This run uses the IHP SG13G2 PDK with a modified .lib file. The gates' delay, capacitance and power values were changed, so the results differ from those of the original IHP SG13G2. The other PDK files (.lef, .gds, wire RC) are unchanged.

==> src/rtl/saed_stim_pkg.sv <==
// Shared types and constants for the OAI21 power-characterisation stimulus block.
package saed_stim_pkg;

    typedef enum logic [1:0] {
        ST_IDLE       = 2'd0,
        ST_APPLY_FROM = 2'd1,
        ST_APPLY_TO   = 2'd2,
        ST_DONE       = 2'd3
    } state_t;

    localparam int          NUM_VEC   = 8;
    localparam int          NUM_PHASE = 128;
    localparam logic [6:0]  NO_FAIL   = 7'h7F;

    // Expected QN of an ideal OAI21 for input vector v = {IN3, IN2, IN1}.
    function automatic logic oai21_golden(input logic [2:0] v);
        return ~((v[0] | v[1]) & v[2]);
    endfunction

endpackage

==> src/rtl/stim_sat_counter.sv <==
// Saturating event counter with synchronous clear; holds at all-ones instead of wrapping.
module stim_sat_counter #(
    parameter int CNT_W = 8
) (
    input  logic             i_clk,
    input  logic             i_rstb,
    input  logic             i_clear,
    input  logic             i_inc,
    output logic [CNT_W-1:0] o_count
);

    logic [CNT_W-1:0] r_count;

    // Count qualifying events, clear on request, stop at the maximum value.
    // NOTE: state registers use non-blocking assignments so every flop samples pre-edge values.
    always_ff @(posedge i_clk) begin
        if (!i_rstb) begin
            r_count <= '0;
        end else if (i_clear) begin
            r_count <= '0;
        end else if (i_inc && (r_count != {CNT_W{1'b1}})) begin
            r_count <= r_count + 1'b1;
        end
    end

    assign o_count = r_count;

endmodule

==> src/rtl/oai21_power_stim.sv <==
// Sweeps all 64 (from,to) vector transitions into an OAI21 cell, counts QN toggles
// and end-of-phase mismatches against the ideal OAI21 function.
module oai21_power_stim
    import saed_stim_pkg::*;
#(
    parameter int HOLD  = 4,
    parameter int CNT_W = 8
) (
    input  logic             i_clk,
    input  logic             i_rstb,
    input  logic             i_start,
    input  logic             i_qn,
    output logic             o_in1,
    output logic             o_in2,
    output logic             o_in3,
    output logic             o_busy,
    output logic             o_done,
    output logic [CNT_W-1:0] o_toggle_cnt,
    output logic [CNT_W-1:0] o_mismatch_cnt,
    output logic [6:0]       o_first_fail
);

    localparam int         VEC_W      = $clog2(NUM_VEC);
    localparam logic [7:0] HOLD_LAST  = 8'(HOLD - 1);
    localparam logic [6:0] LAST_PHASE = 7'(NUM_PHASE - 1);

    state_t           r_state;
    logic [VEC_W-1:0] r_f;
    logic [VEC_W-1:0] r_t;
    logic [7:0]       r_hold;
    logic             r_qn_prev;
    logic [6:0]       r_first_fail;

    logic             w_busy;
    logic             w_start;
    logic             w_phase_end;
    logic             w_mismatch;
    logic             w_toggle;
    logic [2:0]       w_vec;
    logic [6:0]       w_phase;

    assign w_busy      = (r_state == ST_APPLY_FROM) || (r_state == ST_APPLY_TO);
    assign w_start     = i_start && ((r_state == ST_IDLE) || (r_state == ST_DONE));
    assign w_vec       = (r_state == ST_APPLY_FROM) ? r_f :
                         (r_state == ST_APPLY_TO)   ? r_t : 3'd0;
    // Phase index 2*(8*f+t) + (APPLY_TO ? 1 : 0) falls out of a plain concatenation.
    assign w_phase     = {r_f, r_t, (r_state == ST_APPLY_TO)};
    assign w_phase_end = w_busy && (r_hold == 8'd0);
    assign w_mismatch  = w_phase_end && (i_qn != oai21_golden(w_vec));
    assign w_toggle    = w_busy && (i_qn != r_qn_prev);

    // Sweep sequencer: phase walk, hold countdown, QN history and first-failure capture.
    always_ff @(posedge i_clk) begin
        if (!i_rstb) begin
            r_state      <= ST_IDLE;
            r_f          <= '0;
            r_t          <= '0;
            r_hold       <= 8'd0;
            r_qn_prev    <= 1'b1;
            r_first_fail <= NO_FAIL;
        end else if (w_start) begin
            // qn_prev returns to its reset value so every sweep is judged from the same baseline.
            r_state      <= ST_APPLY_FROM;
            r_f          <= '0;
            r_t          <= '0;
            r_hold       <= HOLD_LAST;
            r_qn_prev    <= 1'b1;
            r_first_fail <= NO_FAIL;
        end else if (w_busy) begin
            r_qn_prev <= i_qn;
            // A first failure in phase 127 latches 7'h7F, which is indistinguishable anyway.
            if (w_mismatch && (r_first_fail == NO_FAIL)) begin
                r_first_fail <= w_phase;
            end
            if (r_hold != 8'd0) begin
                r_hold <= r_hold - 8'd1;
            end else begin
                r_hold <= HOLD_LAST;
                if (w_phase == LAST_PHASE) begin
                    r_state <= ST_DONE;
                    r_f     <= '0;
                    r_t     <= '0;
                end else if (r_state == ST_APPLY_FROM) begin
                    r_state <= ST_APPLY_TO;
                end else begin
                    r_state    <= ST_APPLY_FROM;
                    {r_f, r_t} <= {r_f, r_t} + 6'd1;
                end
            end
        end
    end

    stim_sat_counter #(.CNT_W(CNT_W)) u_toggle_cnt (
        .i_clk   (i_clk),
        .i_rstb  (i_rstb),
        .i_clear (w_start),
        .i_inc   (w_toggle),
        .o_count (o_toggle_cnt)
    );

    stim_sat_counter #(.CNT_W(CNT_W)) u_mismatch_cnt (
        .i_clk   (i_clk),
        .i_rstb  (i_rstb),
        .i_clear (w_start),
        .i_inc   (w_mismatch),
        .o_count (o_mismatch_cnt)
    );

    assign o_in1        = w_vec[0];
    assign o_in2        = w_vec[1];
    assign o_in3        = w_vec[2];
    assign o_busy       = w_busy;
    assign o_done       = (r_state == ST_DONE);
    assign o_first_fail = r_first_fail;

endmodule

==> config.mk <==
export PLATFORM = ihp-sg13g2
export DESIGN_NAME = oai21_power_stim
export DESIGN_NICKNAME = d
export VERILOG_FILES = /design/src/rtl/saed_stim_pkg.sv /design/src/rtl/stim_sat_counter.sv /design/src/rtl/oai21_power_stim.sv
export SDC_FILE = /design/constraint.sdc
export NUM_CORES = 1
export LEC_CHECK = 0
export BUFFER_PORTS_ARGS = -buffer_cell sg13g2_buf_2
export CAP_MARGIN = 10
export CORE_UTILIZATION = 45
export DETAILED_ROUTE_END_ITERATION = 12
export LIB_FILES = /design/modified/sg13g2_stdcell_typ_1p20V_25C.lib
export PLACE_DENSITY = 0.69
export SYNTH_ARGS = -nofsm -noshare
export SYNTH_HDL_FRONTEND = slang
export SYNTH_HIERARCHICAL = 1
export SYNTH_SLANG_ARGS = --single-unit
==> constraint.sdc <==
create_clock -name i_clk -period 2.35 [get_ports i_clk]
set_clock_uncertainty 0.1 [all_clocks]
set_input_delay 0.705 -clock i_clk [delete_from_list [all_inputs] [get_ports i_clk]]
set_output_delay 0.705 -clock i_clk [all_outputs]
set_load 0.005 [all_outputs]
==> ihp-sg13g2_excerpts/config.mk <==
# Excerpt of ihp-sg13g2/config.mk
# A value set with ?= is a default, which the design's own settings replace.
export DONT_USE_CELLS += \
sg13g2_lgcp_1 \
sg13g2_sighold \
sg13g2_slgcp_1 \
sg13g2_dfrbp_2
export IO_PLACER_V ?= Metal2
export IO_PLACER_H ?= Metal3
export MIN_ROUTING_LAYER    ?= Metal2
export MAX_ROUTING_LAYER    ?= Metal5
==> ihp-sg13g2_excerpts/tech.lef <==
# Excerpt of ihp-sg13g2/lef/sg13g2_tech.lef
LAYER Metal1
  TYPE ROUTING ;
  DIRECTION HORIZONTAL ;
  PITCH 0.42 ;
  WIDTH 0.16 ;
END Metal1
LAYER Metal2
  TYPE ROUTING ;
  DIRECTION VERTICAL ;
  PITCH 0.48 ;
  WIDTH 0.20 ;
END Metal2
LAYER Metal3
  TYPE ROUTING ;
  DIRECTION HORIZONTAL ;
  PITCH 0.42 ;
  WIDTH 0.20 ;
END Metal3
LAYER Metal4
  TYPE ROUTING ;
  DIRECTION VERTICAL ;
  PITCH 0.48 ;
  WIDTH 0.20 ;
END Metal4
LAYER Metal5
  TYPE ROUTING ;
  DIRECTION HORIZONTAL ;
  PITCH 0.42 ;
  WIDTH 0.20 ;
END Metal5
# Excerpt of ihp-sg13g2/lef/sg13g2_stdcell.lef
SITE CoreSite
  CLASS CORE ;
  SIZE 0.48 BY 3.78 ;
END CoreSite
==> ihp-sg13g2_excerpts/setRC.tcl <==
# Excerpt of ihp-sg13g2/setRC.tcl
# kohm/um and pF/um, for estimates until the routed wires are extracted.
set_layer_rc -layer Metal2 -resistance 2.53519E-03 -capacitance 1.69121E-04
set_layer_rc -layer Metal3 -resistance 1.54329E-03 -capacitance 1.82832E-04
set_layer_rc -layer Metal4 -resistance 6.31424E-04 -capacitance 1.66454E-04
set_layer_rc -layer Metal5 -resistance 6.84051E-04 -capacitance 8.57431E-05
set_wire_rc -signal -resistance 2.07259E-03 -capacitance 1.73072E-04
set_wire_rc -clock -resistance 2.48603E-03 -capacitance 1.44812E-04
==> ihp-sg13g2_excerpts/modified/cells.lib <==
/* Modified .lib (not the original IHP SG13G2 values) */
/* Excerpt of the modified library that the flow read. Cells: for some kinds of gate, the type with
   the most instances after synthesis of run 1. Some cells of the worst setup path after synthesis
   of run 1 are included. Delay tables are given for some arcs of that path, cut to the rows and
   columns near its slews and loads. Of an arc's conditions, only those that set its delay on the
   path are kept. Further tables are examples, with their first few index points only. Other cells,
   attributes and tables are omitted. */
/* /design/modified/sg13g2_stdcell_typ_1p20V_25C.lib (modified) */
library (sg13g2_stdcell_typ_1p20V_25C) {
  delay_model : table_lookup;
  capacitive_load_unit (1,pf);
  leakage_power_unit : "1pW";
  time_unit : "1ns";
  voltage_unit : "1V";
  nom_voltage : 1.2;
  power_lut_template (POWER_7x7ds1) {
    variable_1 : input_transition_time;
    variable_2 : total_output_net_capacitance;
  }
  lu_table_template (TIMING_DELAY_7x7ds1) {
    variable_1 : input_net_transition;
    variable_2 : total_output_net_capacitance;
  }
  power_lut_template (passive_POWER_7x1ds1) {
    variable_1 : input_transition_time;
  }
  cell (sg13g2_a21oi_1) {
    area : 9.072;
    cell_leakage_power : 83.5682;
    pin (Y) {
      direction : "output";
      function : "!((A1*A2)+B1)";
      internal_power () {
        related_pin : "B1";
        rise_power (POWER_7x7ds1) {
          index_1 ("0.0186, 0.0966");
          index_2 ("0.001, 0.0234, 0.039");
          values ( \
            "0.00178587, 0.00214219, 0.00210932", \
            "0.00173854, 0.00194401, 0.00198226" \
          );
        }
      }
    }
    pin (A1) {
      direction : "input";
      capacitance : 0.00217002;
    }
    pin (A2) {
      direction : "input";
      capacitance : 0.00219563;
    }
    pin (B1) {
      direction : "input";
      capacitance : 0.00207237;
    }
  }
  cell (sg13g2_a22oi_1) {
    area : 10.8486;
    pin (Y) {
      direction : "output";
      function : "!((A1*A2)+(B1*B2))";
      timing () {
        related_pin : "A2";
        timing_sense : negative_unate;
        timing_type : combinational;
        when : "(A1 * B1)";
        cell_fall (TIMING_DELAY_7x7ds1) {
          index_1 ("0.0966, 0.174");
          index_2 ("0.001, 0.0234, 0.039");
          values ( \
            "0.0927139, 0.213207, 0.289442", \
            "0.116949, 0.251746, 0.330769" \
          );
        }
      }
    }
    pin (A1) {
      direction : "input";
      capacitance : 0.0022346;
    }
    pin (A2) {
      direction : "input";
      capacitance : 0.0022289;
    }
    pin (B1) {
      direction : "input";
      capacitance : 0.00218727;
    }
    pin (B2) {
      direction : "input";
      capacitance : 0.00217108;
    }
  }
  cell (sg13g2_and2_1) {
    area : 9.072;
    cell_leakage_power : 130.73;
    pin (X) {
      direction : "output";
      function : "(A*B)";
    }
    pin (A) {
      direction : "input";
      capacitance : 0.00226288;
    }
    pin (B) {
      direction : "input";
      capacitance : 0.00225715;
    }
  }
  cell (sg13g2_and4_1) {
    area : 14.5152;
    pin (X) {
      direction : "output";
      function : "(A*B*C*D)";
      timing () {
        related_pin : "D";
        timing_sense : positive_unate;
        timing_type : combinational;
        cell_rise (TIMING_DELAY_7x7ds1) {
          index_1 ("0.0186, 0.0966");
          index_2 ("0.001, 0.0234, 0.039");
          values ( \
            "0.18576, 0.295945, 0.356496", \
            "0.222933, 0.333628, 0.39401" \
          );
        }
      }
    }
    pin (A) {
      direction : "input";
      capacitance : 0.0021091;
    }
    pin (B) {
      direction : "input";
      capacitance : 0.00222125;
    }
    pin (C) {
      direction : "input";
      capacitance : 0.00221716;
    }
    pin (D) {
      direction : "input";
      capacitance : 0.00222424;
    }
  }
  cell (sg13g2_buf_1) {
    area : 7.2576;
    pin (X) {
      direction : "output";
      function : "A";
      timing () {
        related_pin : "A";
        timing_sense : positive_unate;
        timing_type : combinational;
        cell_rise (TIMING_DELAY_7x7ds1) {
          index_1 ("0.0186, 0.0966");
          index_2 ("0.001, 0.0234");
          values ( \
            "0.0839945, 0.194882", \
            "0.140227, 0.252195" \
          );
        }
      }
    }
    pin (A) {
      direction : "input";
      capacitance : 0.00158437;
    }
  }
  cell (sg13g2_buf_4) {
    area : 14.5152;
    cell_leakage_power : 303.619;
    pin (X) {
      direction : "output";
      function : "A";
    }
    pin (A) {
      direction : "input";
      capacitance : 0.00259151;
    }
  }
  cell (sg13g2_dfrbpq_1) {
    area : 48.9888;
    cell_leakage_power : 275.679;
    pin (Q) {
      direction : "output";
      function : "IQ";
      timing () {
        related_pin : "CLK";
        timing_sense : non_unate;
        timing_type : rising_edge;
        cell_rise (TIMING_DELAY_7x7ds1) {
          index_1 ("0.0186, 0.0966");
          index_2 ("0.001, 0.0234");
          values ( \
            "0.239157, 0.338981", \
            "0.296641, 0.397344" \
          );
        }
      }
    }
    pin (CLK) {
      direction : "input";
      capacitance : 0.00193878;
      internal_power () {
        rise_power (passive_POWER_7x1ds1) {
          index_1 ("0.0186, 0.0966, 0.174");
          values ( \
            "0.00894791, 0.00863501, 0.00865639" \
          );
        }
      }
    }
    pin (D) {
      direction : "input";
      capacitance : 0.000993734;
    }
    pin (RESET_B) {
      direction : "input";
      capacitance : 0.00356066;
    }
    ff (IQ,IQN) {
      clear : "RESET_B'";
      clocked_on : "CLK";
      next_state : "D";
    }
  }
  cell (sg13g2_inv_1) {
    area : 5.4432;
    cell_leakage_power : 53.5527;
    pin (Y) {
      direction : "output";
      function : "!(A)";
      timing () {
        related_pin : "A";
        timing_sense : negative_unate;
        timing_type : combinational;
        cell_rise (TIMING_DELAY_7x7ds1) {
          index_1 ("0.0186, 0.0966, 0.174");
          index_2 ("0.001, 0.0234");
          values ( \
            "0.0281736, 0.116309", \
            "0.0545718, 0.174509", \
            "0.0677592, 0.220611" \
          );
        }
      }
    }
    pin (A) {
      direction : "input";
      capacitance : 0.00278143;
    }
  }
  cell (sg13g2_mux2_1) {
    area : 18.144;
    cell_leakage_power : 192.144;
    pin (X) {
      direction : "output";
      function : "(!S*A0)+(S*A1)";
      timing () {
        related_pin : "A0";
        timing_sense : positive_unate;
        timing_type : combinational;
        cell_rise (TIMING_DELAY_7x7ds1) {
          index_1 ("0.0186, 0.0966, 0.174");
          index_2 ("0.001, 0.0234, 0.039");
          values ( \
            "0.0816506, 0.154637, 0.200513", \
            "0.118354, 0.191684, 0.23766", \
            "0.14333, 0.217583, 0.263707" \
          );
        }
      }
    }
    pin (A0) {
      direction : "input";
      capacitance : 0.00233566;
    }
    pin (A1) {
      direction : "input";
      capacitance : 0.00242307;
    }
    pin (S) {
      direction : "input";
      capacitance : 0.00424226;
    }
  }
  cell (sg13g2_nand2_1) {
    area : 7.2576;
    cell_leakage_power : 86.1203;
    pin (Y) {
      direction : "output";
      function : "!(A*B)";
      timing () {
        related_pin : "A";
        timing_sense : negative_unate;
        timing_type : combinational;
        cell_rise (TIMING_DELAY_7x7ds1) {
          index_1 ("0.0186, 0.0966");
          index_2 ("0.001, 0.0234");
          values ( \
            "0.0279431, 0.106838", \
            "0.0537579, 0.159301" \
          );
        }
      }
    }
    pin (A) {
      direction : "input";
      capacitance : 0.00227988;
    }
    pin (B) {
      direction : "input";
      capacitance : 0.00235271;
    }
  }
  cell (sg13g2_nor2_1) {
    area : 7.2576;
    cell_leakage_power : 53.9003;
    pin (Y) {
      direction : "output";
      function : "!(A+B)";
      timing () {
        related_pin : "A";
        timing_sense : negative_unate;
        timing_type : combinational;
        cell_rise (TIMING_DELAY_7x7ds1) {
          index_1 ("0.0966, 0.174");
          index_2 ("0.001, 0.0234, 0.039");
          values ( \
            "0.107601, 0.334626, 0.482358", \
            "0.128688, 0.379161, 0.528779" \
          );
        }
      }
      internal_power () {
        related_pin : "B";
        rise_power (POWER_7x7ds1) {
          index_1 ("0.0186, 0.0966, 0.174");
          index_2 ("0.001, 0.0234");
          values ( \
            "0.00257644, 0.00305833", \
            "0.00248022, 0.00276618", \
            "0.00265795, 0.00274067" \
          );
        }
      }
    }
    pin (A) {
      direction : "input";
      capacitance : 0.00200685;
    }
    pin (B) {
      direction : "input";
      capacitance : 0.00192658;
    }
  }
  cell (sg13g2_o21ai_1) {
    area : 9.072;
    cell_leakage_power : 112.71;
    pin (Y) {
      direction : "output";
      function : "!((A1+A2)*B1)";
      timing () {
        related_pin : "A1";
        timing_sense : negative_unate;
        timing_type : combinational;
        cell_rise (TIMING_DELAY_7x7ds1) {
          index_1 ("0.0186, 0.0966, 0.174");
          index_2 ("0.001, 0.0234, 0.039");
          values ( \
            "0.108283, 0.362276, 0.536194", \
            "0.154464, 0.414772, 0.589149", \
            "0.184492, 0.459699, 0.634714" \
          );
        }
      }
    }
    pin (A1) {
      direction : "input";
      capacitance : 0.00276467;
    }
    pin (A2) {
      direction : "input";
      capacitance : 0.00273929;
    }
    pin (B1) {
      direction : "input";
      capacitance : 0.0026319;
    }
  }
  cell (sg13g2_or4_1) {
    area : 14.5152;
    cell_leakage_power : 114.18;
    pin (X) {
      direction : "output";
      function : "(A+B+C+D)";
      timing () {
        related_pin : "A";
        timing_sense : positive_unate;
        timing_type : combinational;
        cell_rise (TIMING_DELAY_7x7ds1) {
          index_1 ("0.0186, 0.0966, 0.174");
          index_2 ("0.001, 0.0234, 0.039");
          values ( \
            "0.0911925, 0.185208, 0.244858", \
            "0.149351, 0.243159, 0.302829", \
            "0.189539, 0.285015, 0.344467" \
          );
        }
      }
    }
    pin (A) {
      direction : "input";
      capacitance : 0.00261373;
    }
    pin (B) {
      direction : "input";
      capacitance : 0.00252212;
    }
    pin (C) {
      direction : "input";
      capacitance : 0.00248903;
    }
    pin (D) {
      direction : "input";
      capacitance : 0.00240611;
    }
  }
  cell (sg13g2_tiehi) {
    area : 7.2576;
    cell_leakage_power : 58.0661;
    pin (L_HI) {
      direction : "output";
      function : "1";
    }
  }
  cell (sg13g2_xor2_1) {
    area : 14.5152;
    cell_leakage_power : 88.7122;
    pin (X) {
      direction : "output";
      function : "(A^B)";
      timing () {
        related_pin : "B";
        timing_sense : non_unate;
        timing_type : combinational;
        cell_fall (TIMING_DELAY_7x7ds1) {
          index_1 ("0.0186, 0.0966, 0.174, 0.3294");
          index_2 ("0.001, 0.0234, 0.039");
          values ( \
            "0.0706695, 0.242813, 0.358751", \
            "0.123827, 0.318795, 0.435853", \
            "0.157005, 0.385917, 0.509419", \
            "0.202832, 0.491819, 0.63567" \
          );
        }
      }
    }
    pin (A) {
      direction : "input";
      capacitance : 0.00436641;
    }
    pin (B) {
      direction : "input";
      capacitance : 0.00390306;
    }
  }
}
# results with the modified .lib
== Cells and area after synthesis of run 1, for the excerpt's cell types ==
{| class="wikitable"
|+ Instances and area
! cell !! count !! area (sq um)
|-
| dfrbpq_1 || 40 || 1959.6
|-
| a21oi_1 || 29 || 263.1
|-
| nor2_1 || 24 || 174.2
|-
| nand2_1 || 15 || 108.9
|-
| o21ai_1 || 11 || 99.8
|-
| and2_1 || 10 || 90.7
|-
| inv_1 || 8 || 43.5
|-
| xor2_1 || 7 || 101.6
|-
| a22oi_1 || 4 || 43.4
|-
| and4_1 || 3 || 43.5
|-
| or4_1 || 3 || 43.5
|-
| tiehi || 3 || 21.8
|-
| mux2_1 || 2 || 36.3
|-
| buf_4 || 2 || 29.0
|-
| buf_1 || 2 || 14.5
|-
| types not in the excerpt (21) || 70 || 776.6
|-
| all cells || 233 || 3850.0
|}

== Slew, load and delay along the worst setup path after synthesis of run 1 ==
No wires, ideal clock.

* Path type: reg2reg
* Launch clock arrival: 0.0000 ns

{| class="wikitable"
|+ Arc by arc
! cell !! timing arc !! transitions !! input transition (ns) !! fanout !! output load (pF) !! cell delay (ns)
|-
| dfrbpq_1 || CLK to Q || rise to rise || 0.0000 || 6 || 0.0150 || 0.2877
|-
| nor2b_1 || B_N to Y || rise to rise || 0.1084 || 1 || 0.0016 || 0.1841
|-
| buf_1 || A to X || rise to rise || 0.0729 || 8 || 0.0185 || 0.2106
|-
| a22oi_1 || A2 to Y || rise to fall || 0.1438 || 4 || 0.0100 || 0.1597
|-
| nor2_1 || A to Y || fall to rise || 0.1212 || 1 || 0.0040 || 0.1454
|-
| xor2_1 || B to X || rise to fall || 0.1132 || 1 || 0.0019 || 0.1389
|-
| nor2_1 || B to Y || fall to rise || 0.0900 || 4 || 0.0099 || 0.1866
|-
| and4_2 || D to X || rise to rise || 0.1838 || 6 || 0.0145 || 0.3327
|-
| and4_1 || D to X || rise to rise || 0.0871 || 1 || 0.0038 || 0.2322
|-
| nor3_2 || B to Y || rise to fall || 0.0574 || 1 || 0.0010 || 0.0647
|}

* Arrival time: 1.9424 ns
* Data required time: 2.0549 ns
* Slack: 0.1125 ns

# results with the modified .lib
==> results of run 1 <==
power groups by stage:
stage	logic [uW]	registers, uW	clock network [uW]
after floorplan	246	863	0
after global placement	350	870	0
after detailed placement	354	872	0
after CTS	363	859	241
after global routing	426	871	266
final	378	863	230
final cells by class:
type                            count  area [um2]  share of cell area (%)
Multi-Input combinational cell    175        1770                    38.4
Clock buffer                        9         131                    2.83
Sequential cell                    40        1960                    42.5
Inverter                            9        56.2                    1.22
Timing Repair Buffer               47         403                    8.72
Tie cell                           40         290                    6.29
worst max path at each step:
stage / from / to / slack [ns]
3_3_place_gp: i_qn / u_toggle_cnt/o_count[5] / 0.16
3_5_place_dp: i_qn / u_toggle_cnt/o_count[5] / 0.1
6_report: r_state[1] / o_in3 / 0.12
2_1_floorplan: r_state[1] / u_mismatch_cnt/o_count[5] / 0.11
5_1_grt: r_state[1] / o_in3 / -0.01
4_1_cts: r_state[0] / o_busy / 0.04
layout by cell type, fill, tap and decap left out:
cell type	instances
or4_1	3
inv_4	1
xnor2_1	4
a21oi_2	1
a221oi_1	1
a21oi_1	29
tiehi	40
nand2_1	15
o21ai_1	11
or3_1	1
and2_1	10
nand2b_1	4
nand4_1	10
or2_1	2
nor2_2	1
nor4_1	2
inv_2	1
nor3_1	9
nor3_2	3
a22oi_1	4
a21o_1	2
buf_1	13
nor4_2	2
buf_2	34
nand3_1	10
nor2b_2	2
inv_1	7
mux2_1	2
nand3b_1	1
nand2_2	2
buf_4	9
dfrbpq_1	38
nor2_1	24
and4_1	3
dfrbpq_2	2
and4_2	2
and3_1	5
nor2b_1	3
xor2_1	7
critical path: cells and delay by family (launching register included):
family          cells  cell delay [ns]
simple gates        1             0.22
buf+inv             3             0.36
compound gates      1             0.12
flops               1             0.34
logic make-up (layout without fill, tap and decap cells):
family / Yosys count / count (layout) / synth area share, %
buf+inv: 15 / 65 / 3.39
other cells: 3 / 40 / 0.566
compound gates: 48 / 48 / 12.0
mux: 2 / 2 / 0.943
flops: 40 / 40 / 50.9
xor+xnor: 11 / 11 / 4.15
simple gates: 114 / 114 / 28.1
metrics by stage:
stage          instance area, um2  utilization [%]  TNS (ns)  hold WS [ns]  setup slack (ns)
4_1_cts                      4560             54.5         0         0.368            0.0415
3_5_place_dp                 4410             52.8         0         0.336            0.0980
3_3_place_gp                 4410             52.8         0         0.330             0.156
6_report                     4620             55.2         0         0.374             0.120
5_1_grt                      4620             55.2   -0.0108         0.414           -0.0108
2_1_floorplan                4120                -         0         0.306             0.113
layer usage:
metal | part of all wire (%) | routed length [um] | vias to the layer above
Metal1 | - | - | 993
Metal2 | 57 | 3630 | 784
Metal3 | 42 | 2680 | 21
Metal4 | 1.7 | 106 | 0
Metal5 | 0 | 0 | -
sequential cells by signal, summed over array words and instances, names as in the netlist:
signal                  flops
r_f                         3
u_toggle_cnt/o_count        8
r_hold                      8
u_mismatch_cnt/o_count      8
r_state                     2
r_qn_prev                   1
r_t                         3
o_first_fail                7
repair_timing:
action / 4_1_cts / 5_1_grt
gates resized for setup: 4 / 7
setup endpoints to repair: 4 / 5
setup buffers: 1 / 3
pin swaps: 0 / 1
==> impl_results.md, run 1 <==
* CP Launch Type: flip-flop
* Largest net degree at the start of global routing at 9
* Sequential element share of the synthesized area at between 50 and 60%
* Crit path cell chain: nor2b_2 > a22oi_1 > buf_2 > inv_2 > buf_2
* Clk root buf: buf_4
* Hold EP: r_hold[3]
* Seq cells post-synth at 40
* Most frequent cells after synthesis: dfrbpq_1 (40), a21oi_1 (29), nor2_1 (24), nand2_1 (15), o21ai_1 (11)
* Syn_area_per_cell at 16.5 um2
* Max Transition Viols Final at 0
* Post-CTS Hold Fix Bufs at 0
* Slowest CP cell: dfrbpq_2
* Slowest stage delay, CP at ~0.34 ns
* Power density cells at 319 nW/um2
* Crit path required time at roughly 1.5 ns
* Syn-to-layout area delta at 19.9%
* Filler Cells Inserted at between 500 and 600
* Slew headroom at between 80% and 90%
* Share of layout cells above drive strength 1 at 18.8%
* Leading area contributor after synthesis: dfrbpq_1
* Longest Clk Path Bufs at 2
* Initial antenna violation count at 0
* Worst flop-to-flop path startpoint: r_t[1]
* Number of standard cells after synthesis at roughly 230
* RSZ-0062 raised after global routing: true
* # DRC at 0
* Routed Antenna Nets at 0
* ANT cells at 0
* Post-synth top area share at roughly half
* Worst path most repeated cell: buf_2
* Reg clk slew, reported paths at 0.07 ns
* Die Y at about 130 um
* Reg-to-Reg End: u_mismatch_cnt/o_count[4]
* GRT Total Usage at under 10%
* Non-filler cells, final at 320
* Global-route wire length before repair at around 10,000 um
* Comb pwr share at between 20% and 30%
* Row Count at 24
* Tmin final at between 2 and 2.5 ns
* CP Class: flip-flop to output port
* Crit end category: output port
* Final hold violations at 0
* Hold Path Class: flip-flop to flip-flop
* DR vias at around 1,800
* Iter 0 DRT Violations at 65
* Sw Share at 25.5%
* Worst Path Max Fanout at 6
* Synth cell types at 36
* Worst Hold Depth at 2
* Routed WL at between 6000 and 7000 um
* Cell Area, Synth at between 3000 and 4000 um2
* Synth area leaders: dfrbpq_1 (51%), a21oi_1 (6.8%), nor2_1 (4.5%), nand2_1 (2.8%), nand4_1 (2.8%)
* Avg Vias per Cell at between 5 and 6
* HPWL Detailed at roughly 4900 um
* Layout net count at roughly 330
* 1st-pass router iterations at 4
* Reg2reg setup slack at between 0.2 and 0.25 ns
* Pins over their fanout limit at 0
* Total Power at 1470 uW
* Clock share of power at approximately 16%
* Metal4 Use GR at 0%
* IO Port Bufs at 31
* H-tree depth at 3
* Grt peak-use layer: Metal2
* Psw at approximately 370 uW
* Hold_sp: r_hold[3]
* Commonest register cell after synthesis: dfrbpq_1
* VDD IR-drop max at between 2 and 2.5 mV
* Final number of setup-violating endpoints at 0
* Internal power at 1100 uW
* Run status: finished, final reports clean
* Die X at 128 um
* Starting density of the core at a little under half
* Remaining global-route overflow at 0
* Core Region at around 8400 um2
* Vias in the first global route at approximately 1,700
* Wire per inst at between 20 and 25 um
* Worst slew pin tran at roughly 0.31 ns
* Placed insts at about 310
* Metal2 GRT Util at between 10% and 20%
* Worst EP arrival at 1.42 ns
* Max-cap viol count at 0
* Worst-Skew Late Latency at about 0.39 ns
* Die Area at between 15,000 and 20,000 um2
* Top-count cell post-synth: dfrbpq_1
* LEAKAGE at 0.231 uW
* CTS tree: done
* Fmax at about 450 MHz
* Flop pwr share at about three fifths
* Cells on worst reg2reg path at 9
* CTS buffer count at 9
* Metal3 Track Usage GR at 8.30%
* Synth warnings at 5
* Top Ports at 32
* Tap cells at 0
* Fin crit share at a little over nine tenths
* Clock sinks at 40
* RePlAce Congestion at between 0.4 and 0.5
Power figures use the tool's default switching activity.
==> run 2, diff against run 1 <==
ABC_AREA = 1   (was default)
# results with the modified .lib
==> run 2 against run 1 <==
  * Synthesized cell count is 18% higher
  * Hold slack got worse by 0.017 ns
  * Sequential share of layout area fell by 0.83 points
  * Synthesized area increased by 3.8%
  * Final area up 1.8%
  * Largest power group unchanged
  * Highest routed layer unchanged
==> impl_results.md, run 2 <==
* Syn-to-layout area delta at 17.6%
* Slowest stage delay, CP at 0.38 ns (+0.04 ns)
* Layout net count at 362 (+11%)
* Power density cells at 289 nW/um2 (-9.2%)
* Area of the multi-input gates at 1740 um2 (-1.7%)
* Total Power at 1360 uW (-7.5%)
* Setup tns final at 0 ns (unchanged)
* Core Region at 8490 um2 (+1.6%)
* DRT Metal2 WL at 3410 um (-6.0%)
* Placement Setup Slack at 0.109 ns (+0.0106 ns)
* IO Port Bufs at 31 (unchanged)
* Share of layout cells above drive strength 1 at 18.3% (-0.49 points)
* Post-CTS Resized at 0 (-4)
* Syn_area_per_cell at 14.5 um2 (-12%)
* Post-CTS setup buffers at 0 (-1)
* ANT cells at 0 (unchanged)
* Slowest CP cell: dfrbpq_1
* Reg clk slew, reported paths at 0.07 ns (about the same)
* Crit path cell chain: inv_2 > nand2_2 > inv_1 > nand2_1 > nand2_2 > buf_2
* 1st-pass router iterations at 4 (unchanged)
* Wire per inst at 18.1 um (-9.6%)
* Longest Clk Path Bufs at 2 (unchanged)
* Placed insts at 347 (+13%)
* Final hold violations at 0 (unchanged)
* Worst flop-to-flop path startpoint: r_state[0]
* Commonest non-fill, non-tap cell in the layout: nand2_1
* Crit end category: output port
* Reg2reg setup slack at 0.28 ns (+0.04 ns)
* Top-count cell post-synth: nand2_1
* Initial antenna violation count at 0 (unchanged)
* Remaining global-route overflow at 0 (unchanged)
* Max Transition Viols Final at 0 (unchanged)
* Cell Area, Synth at 4000 um2 (+3.8%)
* Fin crit share at 91.0% (-3.9 points)
* Tmin final at 2.14 ns (-0.0918 ns)
* # DRC at 0 (unchanged)
* Synth area leaders: dfrbpq_1 (49%), nand2_1 (8.7%), nand3_1 (8.4%), a21oi_1 (6.4%), inv_1 (4.4%)
* Metal3 Wirelength at 2920 um (+8.8%)
* H-tree depth at 3 (unchanged)
* Leading area contributor after synthesis: dfrbpq_1
* Worst path most repeated cell: nand2_2
* Starting density of the core at 47.1% (+1.0 points)
* Avg Vias per Cell at 5.41 (-3.7%)
* CTS buffer count at 9 (unchanged)
* CTS tree: done
* Non-filler cells, final at 356 (+11%)
* Metal4 wire len at 128 um (+21%)
* Setup WS post-layout at 0.212 ns (+0.0918 ns)
* Worst slew pin tran at 0.401 ns (+0.0877 ns)
* Global-route wire length before repair at 10,800 um (+5.3%)
* Hold EP: o_first_fail[3]
* Slew headroom at 84.0% (-3.5 points)
* Tap cells at 0 (unchanged)
* Die X at 129 um (+1.4%)
* Sequential element share of the synthesized area at 49.0% (-1.9 points)
* Routed Antenna Nets at 0 (unchanged)
* Reg-to-Reg End: u_mismatch_cnt/o_count[4]
* Filler Cells Inserted at 494 (-1.6%)
* Hold Path Class: flip-flop to flip-flop
* Pins over their fanout limit at 0 (unchanged)
* Iter 0 DRT Violations at 69 (+6.2%)
* CP Launch Type: flip-flop
* Commonest register cell after synthesis: dfrbpq_1
* Largest net degree at the start of global routing at 9 (unchanged)
* DR vias at 1,926 (+7.1%)
* Post-CTS Hold Fix Bufs at 0 (unchanged)
* Max-cap viol count at 0 (unchanged)
* Fmax at 468 MHz (+4.3%)
* Crit path required time at 1.54 ns (about the same)
* Worst-Skew Late Latency at 0.38 ns (about the same)
* VDD IR-drop max at 3.86 mV (+90%)
* GRT Total Usage at 5.68% (+0.044 points)
* Post-synth top area share at 49.0% (-1.9 points)
* RePlAce Congestion at 0.483 (+8.1%)
* Most frequent cells in the layout: nand2_1 (48), dfrbpq_1 (40), tiehi (40), nand3_1 (37)
* Cells on worst reg2reg path at 13 (+4)
* Routed WL at 6460 um (+0.62%)
* Die Area at 16,700 um2 (+2.8%)
* LEAKAGE at 0.239 uW (+3.3%)
* Vias in the first global route at 1,973 (+13%)
* Row Count at 24 (unchanged)
* Final number of setup-violating endpoints at 0 (unchanged)
* Worst Path Max Fanout at 7 (+1)
* Number of standard cells after synthesis at 275 (+18%)
* Clock sinks at 40 (unchanged)
* Worst Hold Depth at 2 (unchanged)
* Clk root buf: buf_4
* Worst EP arrival at 1.33 ns (-0.09 ns)
* Most frequent cells after synthesis: nand2_1 (48), dfrbpq_1 (40), nand3_1 (37), inv_1 (32), a21oi_1 (28)
* RSZ-0062 raised after global routing: false
* Seq cells post-synth at 40 (unchanged)
* Top Ports at 32 (unchanged)
* Run status: finished, final reports clean
* Register area at 1960 um2 (-0.18%)
* Synth warnings at 5 (unchanged)
* Hold_sp: o_first_fail[3]
* CP Class: flip-flop to output port
* HPWL Detailed at 5060 um (+3.6%)
* Synth cell types at 27 (-25%)
* Die Y at 129 um (+1.4%)
==> run 2: worst max-delay path, delay by kind of cell, from the launching register on <==
| kind | cells | cell delay [ns] |
|---|---|---|
| and+or+nand+nor | 3 | 0.26 |
| buffers and inverters | 3 | 0.31 |
| DFF | 1 | 0.38 |
==> run 2: how the worst max path moves through the flow <==
stage          startpoint                   endpoint  slack (ns)  cells after the start
2_1_floorplan   r_hold[2]  u_mismatch_cnt/o_count[5]        0.50                     10
3_3_place_gp         i_qn    u_toggle_cnt/o_count[5]        0.18                      7
3_5_place_dp         i_qn    u_toggle_cnt/o_count[5]        0.11                      7
4_1_cts        r_state[0]                      o_in3        0.19                      6
5_1_grt        r_state[0]                      o_in3        0.04                      6
6_report       r_state[0]                      o_in3        0.21                      6
==> run 2: power by group <==
part / internal [uW] / switching [uW] / total [uW]
Clock: 111 / 122 / 233
Sequential: 794 / 39.3 / 833
Combinational: 106 / 188 / 294
==> run 2: stage by stage <==
| stage | util (%) | area, um2 | hold WS [ns] |
|---|---|---|---|
| floorplan | - | 4270 | 0.298 |
| global placement | 53.8 | 4570 | 0.328 |
| detailed placement | 53.8 | 4570 | 0.332 |
| CTS | 55.4 | 4700 | 0.362 |
| global route | 55.4 | 4700 | 0.415 |
| finish | 55.4 | 4700 | 0.357 |
==> run 2: layout make-up <==
class | instances | share of cell area [%]
sequential | 40 | 41.7
tie | 40 | 6.18
inverter | 39 | 5.17
clock buffer | 9 | 2.78
timing repair buffer | 38 | 7.10
multi-input combinational | 190 | 37.1
==> run 2: cell families after synthesis <==
| group | Yosys count | synth area share (%) |
|---|---|---|
| other | 3 | 0.545 |
| XOR/XNOR | 8 | 2.91 |
| flip-flops | 40 | 49.0 |
| AO/OA/AOI/OAI | 32 | 7.54 |
| buffers and inverters | 42 | 6.81 |
| AND/OR/NAND/NOR | 150 | 33.2 |
==> run 2: per-layer routing <==
metal / share of wire, % / up-vias / track usage, %
Metal4: 2.0 / 0 / 0
Metal3: 45 / 25 / 9.14
Metal2: 53 / 838 / 14.2
Metal5: 0 / - / 0
Metal1: - / 1063 / -
==> run 3, diff against run 2 <==
SYNTH_HIERARCHICAL = default   (was 1)
# results with the modified .lib
==> run 3 against run 2 <==
  * Clock power about the same
  * Via count down 0.21%
  * Critical path type unchanged
  * Register-to-register slack better by 0.02 ns
  * Cell count up 0.28%
==> impl_results.md, run 3 <==
* Crit path cell chain: inv_2 > nand2_2 > inv_2 > nand2_1 > nand2_2 > buf_2
* Worst Path Max Fanout at 6 (-1)
* Most frequent cells in the layout: nand2_1 (57), tiehi (40), inv_1 (39), dfrbpq_1 (38), buf_2 (34)
* Final hold violations at 0 (unchanged)
* WP depth at 6 (unchanged)
* Leading area contributor after synthesis: dfrbpq_1
* Iter 0 DRT Violations at 135 (+96%)
* Area of the multi-input gates at 1670 um2 (-4.3%)
* Number of standard cells after synthesis at 275 (unchanged)
* Wire per inst at 18.5 um (+1.9%)
* VDD IR-drop max at 4.60 mV (+19%)
* Psw at 363 uW (+3.8%)
* Tmin final at 2.15 ns (+0.0138 ns)
* ANT cells at 0 (unchanged)
* RePlAce Congestion at 0.471 (-2.5%)
* Metal4 wire len at 152 um (+19%)
* Most frequent cells after synthesis: nand2_1 (57), dfrbpq_1 (40), inv_1 (40), a21oi_1 (30), nand3_1 (29)
* Reg-to-Reg End: u_mismatch_cnt.o_count[5]
* Post-CTS setup buffers at 0 (unchanged)
* Worst flop-to-flop path startpoint: r_state[0]
* HPWL Detailed at 5090 um (+0.67%)
* CTS buffer count at 9 (unchanged)
* Max Transition Viols Final at 0 (unchanged)
* Die Y at 129 um (-0.31%)
* Hold_sp: r_hold[3]
* Fin crit share at 91.6% (+0.59 points)
* Hold Path Class: flip-flop to flip-flop
* DRT Metal2 WL at 3540 um (+3.8%)
* Sw Share at 26.2% (+0.55 points)
* Core Region at 8450 um2 (-0.51%)
* Cell Area, Synth at 3960 um2 (-0.86%)
* Run status: finished, final reports clean
* 1st-pass router iterations at 4 (unchanged)
* Worst slew pin tran at 0.341 ns (-0.0597 ns)
* Clock sinks at 40 (unchanged)
* Fmax at 465 MHz (-0.64%)
* H-tree depth at 3 (unchanged)
* Worst Hold Depth at 2 (unchanged)
* Setup tns final at 0 ns (unchanged)
* Flop pwr share at 60.6% (-0.6 points)
* Cells on worst reg2reg path at 8 (-5)
* Top Ports at 32 (unchanged)
* # DRC at 0 (unchanged)
* CP Class: flip-flop to output port
* Sequential element share of the synthesized area at 49.5% (+0.43 points)
* Share of layout cells above drive strength 1 at 16.8% (-1.5 points)
* Delay-heaviest family, CP: flip-flops
* Filler Cells Inserted at 499 (+1.0%)
* Remaining global-route overflow at 0 (unchanged)
* Commonest non-fill, non-tap cell in the layout: nand2_1
* Die X at 129 um (-0.31%)
* Metal3 Wirelength at 2910 um (-0.41%)
* Worst-Skew Late Latency at 0.40 ns (+0.02 ns)
* Internal power at 1020 uW (+0.87%)
* Routed WL at 6600 um (+2.2%)
* LEAKAGE at 0.239 uW (+0.30%)
* Slowest CP cell: dfrbpq_2
* Top-count cell post-synth: nand2_1
* CTS tree: done
* GRT Total Usage at 6.00% (+0.32 points)
* Clk root buf: buf_4
* Seq cells post-synth at 40 (unchanged)
* RSZ-0062 raised after global routing: false
* DR vias at 1,922 (-0.21%)
* Slew headroom at 86.4% (+2.4 points)
* Comb pwr share at 22.6% (+1.0 points)
* Synth cell types at 28 (+3.7%)
* Clock share of power at 16.7% (-0.4 points)
* Commonest register cell after synthesis: dfrbpq_1
* CP Launch Type: flip-flop
* Synth warnings at 1 (-4)
* Routed Antenna Nets at 0 (unchanged)
* Row Count at 24 (unchanged)
* Syn-to-layout area delta at 17.3%
* Post-synth top area share at 49.5% (+0.43 points)
* Reg2reg setup slack at 0.30 ns (+0.02 ns)
* Final number of setup-violating endpoints at 0 (unchanged)
* Crit path required time at 1.54 ns (about the same)
* Reg clk slew, reported paths at 0.07 ns (about the same)
* Crit end category: output port
* Layout net count at 363 (+0.28%)
* Tap cells at 0 (unchanged)
* Initial antenna violation count at 0 (unchanged)
* Syn_area_per_cell at 14.4 um2 (-0.86%)
* Worst EP arrival at 1.35 ns (+0.02 ns)
* Die Area at 16,600 um2 (-0.63%)
* Starting density of the core at 46.9% (-0.17 points)
* Crit path buf inv count at 3 (unchanged)
* Pins over their fanout limit at 0 (unchanged)
* Avg Vias per Cell at 5.38 (-0.49%)
* IO Port Bufs at 31 (unchanged)
* Vias in the first global route at 1,888 (-4.3%)
* Total Power at 1380 uW (+1.6%)
* Hold EP: r_hold[3]
* Global-route wire length before repair at 10,800 um (+0.59%)
* Slowest stage delay, CP at 0.34 ns (-0.04 ns)
* Synth area leaders: dfrbpq_1 (49%), nand2_1 (10%), a21oi_1 (6.9%), nand3_1 (6.6%), inv_1 (5.5%)
* Max-cap viol count at 0 (unchanged)
* Power density cells at 298 nW/um2 (+2.8%)
* Longest Clk Path Bufs at 2 (unchanged)
* Largest net degree at the start of global routing at 9 (unchanged)
* Register area at 1960 um2 (+0.19%)
[run 3: power by group through the flow]
stage / sequential, uW / combinational [uW] / clock (uW)
6_report: 838 / 313 / 231
5_1_grt: 843 / 367 / 271
4_1_cts: 836 / 314 / 243
3_5_place_dp: 850 / 313 / 0
3_3_place_gp: 847 / 308 / 0
2_1_floorplan: 842 / 226 / 0
[run 3: through the flow]
stage                     hold WS (ns)  instances  util [%]  cell area (um2)  setup WS, ns
after global routing             0.375        357      55.0             4650        0.0316
after detailed placement         0.328        348      53.4             4510         0.266
after CTS                        0.356        357      54.9             4640        0.0698
after floorplan                  0.296        314         -             4250         0.675
final                            0.346        357      55.0             4650         0.198
after global placement           0.320        348      53.4             4510         0.325
[run 3: logic make-up after synthesis]
group | Yosys count | synth area share, %
AOI/OAI and AO/OA | 40 | 9.52
xor gates and xnor gates | 6 | 2.20
buffers and inverters | 49 | 8.24
DFF | 40 | 49.5
other | 1 | 0.183
and+or+nand+nor | 139 | 30.4
[run 3: worst max path at each step]
stage / startpoint / endpoint / slack, ns
after floorplan: i_qn / u_toggle_cnt.o_count[5] / 0.67
after global placement: i_start / u_toggle_cnt.o_count[0] / 0.32
after detailed placement: i_start / u_toggle_cnt.o_count[0] / 0.27
after CTS: r_state[0] / o_in3 / 0.07
after global routing: r_state[0] / o_in3 / 0.03
final: r_state[0] / o_in3 / 0.20
[run 3: final cells by class]
| cell class | instances | area share, % |
|---|---|---|
| clock buffer | 9 | 2.81 |
| inverter | 43 | 5.19 |
| timing repair buffer | 40 | 7.58 |
| tie | 40 | 6.25 |
| sequential | 40 | 42.2 |
| multi-input combinational | 185 | 35.9 |
[run 3: worst register-to-register path, stage by stage (launching register included)]
cell and delay [ns]:
dfrbpq_2 0.34, inv_2 0.09, nand2_2 0.12, a21oi_2 0.13, nand4_1 0.23, inv_1 0.20
buf_1 0.34, nand4_1 0.18, a21oi_1 0.12
[run 3: layer usage]
layer | part of all wire (%) | track usage [%]
Metal4 | 2.3 | 0
Metal3 | 44 | 9.09
Metal5 | 0 | 0
Metal2 | 54 | 15.7
[run 3: repair_timing]
action / in CTS / in global routing
hold buffers: 0 / 0
gates resized for setup: 0 / 4
endpoints found under the setup margin: 0 / 3
